### config.mk
export PLATFORM = ihp-sg13g2
export DESIGN_NAME = window_gen_3x3
export DESIGN_NICKNAME = d
export VERILOG_FILES = /design/src/rtl/window_gen_3x3.sv
export SDC_FILE = /design/constraint.sdc
export NUM_CORES = 1
export LEC_CHECK = 0
export ABC_AREA = 1
export BUFFER_PORTS_ARGS = -buffer_cell sg13g2_buf_4
export CELL_PAD_IN_SITES_DETAIL_PLACEMENT = 1
export CELL_PAD_IN_SITES_GLOBAL_PLACEMENT = 2
export CORE_UTILIZATION = 36
export CTS_BUF_LIST = sg13g2_buf_16
export DETAILED_ROUTE_END_ITERATION = 10
export PLACE_DENSITY_LB_ADDON = 0.1
export SLEW_MARGIN = 10
export SYNTH_ARGS = -nofsm -noshare
export SYNTH_HDL_FRONTEND = slang
export SYNTH_SLANG_ARGS = --single-unit
### constraint.sdc
create_clock -name clk -period 0.8 [get_ports clk]
set_input_delay 0.24 -clock clk [delete_from_list [all_inputs] [get_ports clk]]
set_output_delay 0.24 -clock clk [all_outputs]
set_load 0.005 [all_outputs]
### src/rtl/window_gen_3x3.sv
// rtl/window_gen_3x3.sv - 3x3 sliding window generator fed by two line buffers.
// Tracks raster position to flag only fully in-frame windows and end of frame.
module window_gen_3x3 #(
    parameter int WIDTH  = 4,
    parameter int HEIGHT = 4
) (
    input  logic        clk,
    input  logic        rst_n,
    input  logic        en,
    input  logic [7:0]  row0_in,
    input  logic [7:0]  row1_in,
    input  logic [7:0]  row2_in,
    output logic [71:0] win_out,
    output logic        win_valid,
    output logic        frame_done
);

    localparam int CW = $clog2(WIDTH);
    localparam int RW = $clog2(HEIGHT);

    localparam logic [CW-1:0] COL_LAST      = CW'(WIDTH - 1);
    localparam logic [CW-1:0] COL_MIN_VALID = CW'(2);
    localparam logic [RW-1:0] ROW_LAST      = RW'(HEIGHT - 1);
    localparam logic [RW-1:0] ROW_FILL_LAST = RW'(1);

    typedef enum logic {
        FILL = 1'b0,
        RUN  = 1'b1
    } state_t;

    state_t        state;
    logic [CW-1:0] col;
    logic [RW-1:0] row;
    logic          col_last;
    logic          row_last;

    assign col_last = (col == COL_LAST);
    assign row_last = (row == ROW_LAST);

    always_ff @(posedge clk or negedge rst_n) begin
        if (!rst_n) begin
            win_out    <= '0;
            win_valid  <= 1'b0;
            frame_done <= 1'b0;
            col        <= '0;
            row        <= '0;
            state      <= FILL;
        end else begin
            win_valid  <= 1'b0;
            frame_done <= 1'b0;
            if (en) begin
                // Each 24-bit row slice shifts toward c=0; the new column enters at c=2.
                win_out <= {row0_in, win_out[71:56],
                            row1_in, win_out[47:32],
                            row2_in, win_out[23:8]};

                win_valid  <= (state == RUN) && (col >= COL_MIN_VALID);
                frame_done <= col_last && row_last;

                if (col_last) begin
                    col <= '0;
                    if (row_last) begin
                        row <= '0;
                    end else begin
                        row <= row + RW'(1);
                    end
                end else begin
                    col <= col + CW'(1);
                end

                case (state)
                    FILL: if (col_last && (row == ROW_FILL_LAST)) state <= RUN;
                    RUN:  if (col_last && row_last) state <= FILL;
                    default: state <= FILL;
                endcase
            end
        end
    end

endmodule

==> metrics.txt, run 1 <==
overall routing resource usage 0.0584; max_slew headroom 0.921; Tightest Pin Transition roughly 0.2 ns; area of the core approximately 15000 um2; fraction of layout cells with a size suffix above 1 0.432; Vias 2014; Clock Path Buffers 2; Hold Crit Class in -> reg; max incr delay on CP about 0.21 ns; Stages on worst setup path 1; failing checks max-fanout violations; Layout Skew around 0.0027 ns; required time worst endpoint around 0.56 ns; CP Launch Type flip-flop; Antenna Diode Count 0; Max FO, Critical Path 3; outcome complete, but fails checks; Clock Latency Late Sink 0.21 ns; final WL around 10000 um; Total Power approximately 12 mW; Peak VDD IR around 35000 uV; starting density of the core 0.372; clock root cell buf_16; post-CTS setup buffers 0; CP delay by family, top flip-flops; vias per inst 5.47; crit path DAT ~0.52 ns; Buffers on Ports 100; post-synthesis simple-gate area fraction 0.0544; H-tree depth 4; Gate Count Post-Synth roughly 220; FMAX approximately 1300 MHz; CP Capture Type primary output; io pins 101; hpwl dp 8290 um; row count 32; r2r worst-path depth 4; RD Place Congestion 0.539; unrepaired setup endpoints after global routing false; CTS buffer count 17; GR Overflow Total 0; Warnings, synthesis 1; first-pass GRT wire length 16600 um; antenna violations before repair 0; area grow syn2layout 48.0%; Mapped Area about 5600 um2; DIE WIDTH 159 um; Cell variety after synth 16; Setup Slack @ Placement -0.176 ns; syn_area_per_cell around 25 um2; DRT Metal2 WL approximately 5600 um; Final ANT Viol Nets 0; DR WL Metal4 around 7 um; P per Cell Area ~1400 nW/um2; buffers plus inverters on the worst setup path 1; CP Class reg -> out; final setup TNS 0 ns; largest net degree at the start of global routing 17; pins over their fanout limit 1; Pleak ~480 nW; Final Util 0.550; clk sinks about 80; Max-Cap Viols 0; Final Net Count slightly below 400; TAP cells 0; CP Cell Sequence buf_4; CTS tree done; Final Critical Period between 0.7 and 0.8 ns; die area 25400 um2; Filler cells between 800 and 900; vias in the first global route 2341; Slew Viols, Final 0; die height between 150 and 200 um; CTS clock-pin slew for the worst setup and hold paths roughly 0.020 ns; DRC violation count after routing 0; final hold vios 0; first drt pass iteration count 4; fin crit share 0.953; post-CTS sizing 1; register area share after synthesis 0.695; wire length on Metal3 around 4800 um; Hold Crit Depth 3; Slowest-stage cell, CP dfrbpq_1; multiplexer share of the synthesized area 0.137; Final setup viols 0; Syn Nets 250; wire per inst 28.3 um; xor/xnor share of the synthesized area 0.0104; First DRT Iteration DRCs 68; post-route setup slack between 0.03 and 0.04 ns; CTS Hold Buffers Added 0; Hold Slack 0.197 ns; Compound-Gate Fraction of Synth Area 0.0505; synthesis-stage register bit count 79; largest family of logic cells by synthesized area multiplexers
[kinds of logic (layout without fill, tap and decap cells)]
kind of cell	after synthesis	count (layout)
muxes	42	42
buffers and inverters	28	173
AOI/OAI and AO/OA	31	31
DFF	79	79
and+or+nand+nor	39	39
xor gates and xnor gates	4	4
[path summary, 6_finish.rpt]
kind | from | end | slack (ns)
worst max-delay path | win_out[67] | win_out[67] | 0.04
min in group asynchronous | rst_n | win_out[17] | 0.25
worst max register to register | col[1] | state | 0.16
worst min-delay path | row0_in[0] | win_out[64] | 0.20
worst min register to register | state | state | 0.29
max in group asynchronous | rst_n | col[0] | 0.28
[worst min-delay path, delay by kind of cell]
family | cells | cell delay [ns]
buf+inv | 1 | 0.06
compound gates | 1 | 0.04
simple gates | 1 | 0.04
[Yosys cell counts, drive strengths merged]
library cell	number	area, um2
nor2	16	116
xor2	3	43.5
nand2	20	152
and3	1	12.7
a21oi	15	136
xnor2	1	14.5
o21ai	16	145
nor2b	1	12.7
buf	12	205
mux2	42	762
nand3	1	9.07
inv	16	87.1
dfrbpq	79	3870
[sequential cells by signal, summed over array words and instances (netlist names)]
signal / cells
col: 2
frame_done: 1
row: 2
state: 1
win_out: 72
win_valid: 1
[final cells by class]
cell class              count  area, um2  share of cell area
clock buffers              17        771              0.0936
clock inverters             1       5.44            0.000661
inverters                  16       87.1              0.0106
multi-input cells         116       1400               0.170
flip-flops and latches     79       3890               0.472
repair buffers            139       2080               0.253
[routing by layer]
metal	share of wire	track usage	vias to the layer above
Metal1	-	-	1097
Metal5	0	0	-
Metal3	0.46	0.0963	4
Metal4	0.00067	0	0
Metal2	0.54	0.143	913
[layout by cell type, fill, tap and decap left out]
cell and n:
buf_4 101, dfrbpq_1 69, mux2_1 42, buf_16 19
nand2_1 18, inv_1 17, nor2_1 16, o21ai_1 16
a21oi_1 15, buf_8 15, buf_2 11, buf_1 10
dfrbpq_2 10, xor2_1 3, nand2_2 2, nor2b_2 1
and3_1 1, nand3_1 1, xnor2_1 1
[power by group]
| part | total [mW] | switching (mW) | internal [mW] |
|---|---|---|---|
| Clock | 4.30 | 1.24 | 3.06 |
| Combinational | 1.33 | 0.438 | 0.894 |
| Sequential | 6.30 | 0.264 | 6.04 |
| Total | 11.9 | 1.94 | 10.0 |
[through the flow]
stage               instance area, um2  std cells
floorplan                         5570        223
global placement                  7440        349
detailed placement                7440        350
CTS                               8220        368
global route                      8240        368
finish                            8240        368
Power figures use the tool's default switching activity.
==> inputs of run 2 (changes only) <==
- CORE_MARGIN: not set -> 30
- SLEW_MARGIN: 10 -> 20
==> run 2 against run 1 <==
Effect of this change: the flow still finishes with violations (max-fanout violations); maximum frequency rose by 0.57%; non-clock buffer count grew 1; sequential share of layout area down 0.37 points; critical endpoint is now win_out[40]; critical path depth stayed put; sequential power is essentially flat; clock skew rose by 0.0011 ns; cell area up 1.1%; sequential cell count unchanged; power rose by 0.52%; count of clock-buffer cells in the layout unchanged; largest power group unchanged; worst hold slack got worse by 0.0032 ns; combinational power is 4% higher.
==> metrics.txt, run 2 (synthesis gave the netlist of run 1 again) <==
outcome complete, but fails checks; failing checks max-fanout violations; most frequent cells in the layout buf_4 (100), dfrbpq_1 (62), mux2_1 (42), buf_16 (21), nand2_1 (18); overall routing resource usage 0.0484; Peak VDD IR between 20000 and 30000 uV; GR Overflow Total 0; placed insts approximately 350; CP Capture Type primary output; hpwl dp about 9400 um; fin crit share 0.948; Max FO, Critical Path 3; first drt pass iteration count 4; clock root cell buf_16; io pins between 100 and 150; max_slew headroom 0.952; Total Power about 12 mW; commonest non-fill, non-tap cell in the layout buf_4; DIE WIDTH around 180 um; Pleak approximately 480 nW; First DRT Iteration DRCs 39; Final Util 0.556; post-route setup slack about 0.042 ns; buffers plus inverters on the worst setup path 1; wire per inst 31.8 um; vias in the first global route 2337; Max-Cap Viols 0; required time worst endpoint 0.56 ns; fin cells between 300 and 400; Vias between 1.5k and 2k; max reg flops 72; antenna violations before repair 0; H-tree depth 4; CP Cell Sequence buf_4; row count 32; DRC violation count after routing 0; Tightest Pin Transition between 0.1 and 0.15 ns; die area about 34000 um2; fraction of layout cells with a size suffix above 1 0.436; Largest Register win_out; first-pass GRT wire length between 15000 and 20000 um; Layout Skew between 0.003 and 0.004 ns; Buffers on Ports 100; CTS tree done; TAP cells 0; area grow syn2layout 49.7%; CP Launch Type flip-flop; crit path DAT between 0.5 and 0.6 ns; clk sinks 79; CTS buffer count 17; FMAX 1320 MHz; pins over their fanout limit 1; vias per inst 5.37; final WL 11700 um; largest net degree at the start of global routing 17; Hold Slack about 0.19 ns; post-CTS setup buffers 0; Clock Path Buffers 2; Antenna Diode Count 0; Slowest-stage cell, CP dfrbpq_1; die height roughly 180 um; Final Critical Period between 0.7 and 0.8 ns; Clock Latency Late Sink approximately 0.21 ns; starting density of the core 0.372; area of the core about 15000 um2; max incr delay on CP around 0.20 ns; Filler cells around 840; Setup Slack @ Placement -0.0520 ns; Final ANT Viol Nets 0; Hold Crit Class in -> reg; unrepaired setup endpoints after global routing false; Final Net Count roughly 400; CP delay by family, top flip-flops; final hold vios 0; biggest regs win_out: 72 flops, col: 2 flops, row: 2 flops; CTS clock-pin slew for the worst setup and hold paths around 0.02 ns; Final setup viols 0; P per Cell Area roughly 1400 nW/um2; Slew Viols, Final 0; RD Place Congestion between 0.5 and 0.6; CP Class reg -> out
## run 2: cell types whose count changed in the layout (fill, tap and decap cells not counted), sizes merged
cell	delta
buf	+1
## run 2: per-layer routing
layer,share of wire,routed length [um],GRT usage,vias to the layer above
Metal5,0,0,0,-
Metal4,0.00051,6,0,0
Metal3,0.46,5400,0.0806,4
Metal2,0.54,6320,0.117,881
Metal1,-,-,-,1095
## run 2: worst paths after layout
| path | start | to | slack (ns) | cells after the start |
|---|---|---|---|---|
| setup / recovery | win_out[40] | win_out[40] | 0.04 | 1 |
| hold / removal | row0_in[2] | win_out[66] | 0.19 | 3 |
| setup reg to reg | col[1] | frame_done | 0.16 | 3 |
| hold reg to reg | state | state | 0.29 | 2 |
| max in group asynchronous | rst_n | win_out[35] | 0.31 | 3 |
| min in group asynchronous | rst_n | win_out[18] | 0.25 | 1 |
## run 2: area by class of cell
| type | count | area (um2) | area share |
|---|---|---|---|
| Sequential cell | 79 | 3900 | 0.468 |
| Multi-Input combinational cell | 116 | 1400 | 0.169 |
| Inverter | 16 | 87.1 | 0.0105 |
| Clock inverter | 1 | 5.44 | 0.000653 |
| Clock buffer | 17 | 771 | 0.0926 |
| Timing Repair Buffer | 140 | 2160 | 0.260 |
## run 2: repair_timing
item | CTS | global route
hold buffers | 0 | 0
setup endpoints to repair | 0 | 17
gates resized for setup | 0 | 17
## run 2: per-stage QoR
stage,TNS (ns),area [um2]
3_5_place_dp,-1.24,7520
4_1_cts,0,8300
5_1_grt,0,8330
2_1_floorplan,0,5570
6_report,0,8330
3_3_place_gp,-0.495,7520
## run 2: power by group
part | internal (mW) | switching, mW
Sequential | 6.05 | 0.260
Combinational | 0.911 | 0.466
Clock | 3.06 | 1.25
Total | 10.0 | 1.97
==> inputs of run 3 (changes only) <==
- CELL_PAD_IN_SITES_DETAIL_PLACEMENT: 1 -> 2
==> run 3 against run 2 <==
Effect of this change: the flow still finishes with violations (max-fanout violations); routed wire length increased by 6.8%; critical path depth unchanged; setup slack improved by 0.0035 ns; worst hold slack improved by 0.0020 ns; sequential share of layout area about the same; sequential power about the same; register-to-register slack got worse by 0.07 ns; critical path type unchanged; critical endpoint unchanged; largest cell class unchanged.
==> metrics.txt, run 3 (synthesis gave the netlist of run 1 again) <==
outcome complete, but fails checks; failing checks max-fanout violations; Tightest Pin Transition 0.150 ns; Slowest-stage cell, CP dfrbpq_1; Final Critical Period 0.755 ns; min-delay src row0_in[1]; fin crit share 0.944; DRC violation count after routing 0; TAP cells 0; Reg2Reg Capture Point state; biggest regs win_out: 72 flops, col: 2 flops, row: 2 flops; wire per inst ~34 um; Reg area about 4000 um2; fin cells 369; CTS Hold Buffers Added 0; max incr delay on CP about 0.2 ns; clock root cell buf_16; reg2reg setup slack around 0.090 ns; fraction of layout cells with a size suffix above 1 0.442; Filler cells 809; CP Cell Sequence buf_4; max reg flops 72; hpwl dp approximately 9900 um; first-pass GRT wire length 18900 um; Pleak 500 nW; commonest non-fill, non-tap cell in the layout buf_4; Placement Cell Area about 7500 um2; Clock Path Buffers 2; largest net degree at the start of global routing 17; Final ANT Viol Nets 0; pins over their fanout limit 1; area of the core about 15000 um2; max_slew headroom 0.940; Final Util 0.556; Final Net Count approximately 400; DR WL Metal4 0 um; die height approximately 180 um; Slew Viols, Final 0; required time worst endpoint 0.56 ns; Worst Hold End win_out[65]; CTS buffer count 17; buffers plus inverters on the worst setup path 1; Max FO, Critical Path 3; first drt pass iteration count 4; Antenna Diode Count 0; vias in the first global route about 2.5k; DIE WIDTH about 180 um; crit path DAT 0.51 ns; vias per inst approximately 5.6; Worst R2R Start col[1]; Final setup viols 0; final setup TNS 0 ns; post-CTS setup buffers 0; io pins 101; r2r worst-path depth 4; Peak VDD IR 17100 uV; final instance area 8340 um2; Max-Cap Viols 0; overall routing resource usage 0.0516; RD Place Congestion between 0.5 and 0.6; unrepaired setup endpoints after global routing false; DRT Metal2 WL 6940 um; most frequent cells in the layout buf_4 (100), dfrbpq_1 (60), mux2_1 (42), buf_16 (21), dfrbpq_2 (19); antenna violations before repair 0; Largest Register win_out; Hold Crit Class in -> reg; multi-input logic area roughly 1400 um2; GR Overflow Total 0; CP Capture Type primary output; CTS clock-pin slew for the worst setup and hold paths ~0.020 ns; Layout Skew between 0.003 and 0.004 ns; First DRT Iteration DRCs 56; starting density of the core 0.372; final hold vios 0; CP Launch Type flip-flop; wire length on Metal3 around 5600 um; CP delay by family, top flip-flops; area grow syn2layout 49.7%; Vias 2067; H-tree depth 4; CP Class reg -> out; final WL around 13000 um; P per Cell Area between 1000 and 1500 nW/um2; row count 32; FMAX roughly 1300 MHz; placed insts ~350; CTS tree done; clk sinks 79; Hold Crit Depth 3; die area 34000 um2; Buffers on Ports 100; Clock Latency Late Sink approximately 0.21 ns
==> run 3: cell count changes in the layout (fill, tap and decap cells not counted) <==
cell      previous run  this run
dfrbpq_1            62        60
dfrbpq_2            17        19
==> run 3: power breakdown <==
group / internal [mW] / switching [mW]
sequential: 6.05 / 0.269
clock: 3.06 / 1.22
combinational: 0.912 / 0.499
total: 10.0 / 1.99
==> run 3: worst max-delay path by stage <==
| stage | cells after the start | slack, ns | endpoint | startpoint |
|---|---|---|---|---|
| detailed placement | 6 | -0.06 | state | en |
| finish | 1 | 0.05 | win_out[40] | win_out[40] |
| global route | 1 | 0.0001 | win_out[44] | win_out[44] |
| global placement | 5 | -0.04 | win_out[56] | en |
| floorplan | 6 | 0.09 | state | en |
| CTS | 1 | 0.0003 | win_out[58] | win_out[58] |
==> run 3: what timing repair did <==
item | CTS | global route
resized for setup | 1 | 18
endpoints found under the hold margin | 0 | 0
setup endpoints to repair | 1 | 18
pin swaps | 0 | 0
==> run 3: layer usage <==
metal   vias to the layer above  share of wire  global-route usage
Metal4                        0              0                   0
Metal1                     1098              -                   -
Metal2                      969           0.55               0.128
Metal5                        -              0                   0
Metal3                        0           0.45              0.0834
==> run 3: cell type report <==
cell class,instances,area share
inverters,16,0.0104
multi-input cells,116,0.168
clock inverters,1,0.000653
flip-flops and latches,79,0.468
clock buffers,17,0.0925
repair buffers,140,0.259
==> run 3: through the flow <==
stage	hold WS, ns	total power [mW]	setup slack [ns]
6_report	0.196	12.0	0.0451
5_1_grt	0.182	12.4	0.000110
3_3_place_gp	0.280	7.72	-0.0363
4_1_cts	0.182	12.1	0.000303
3_5_place_dp	0.284	7.77	-0.0564
2_1_floorplan	0.264	6.73	0.0929
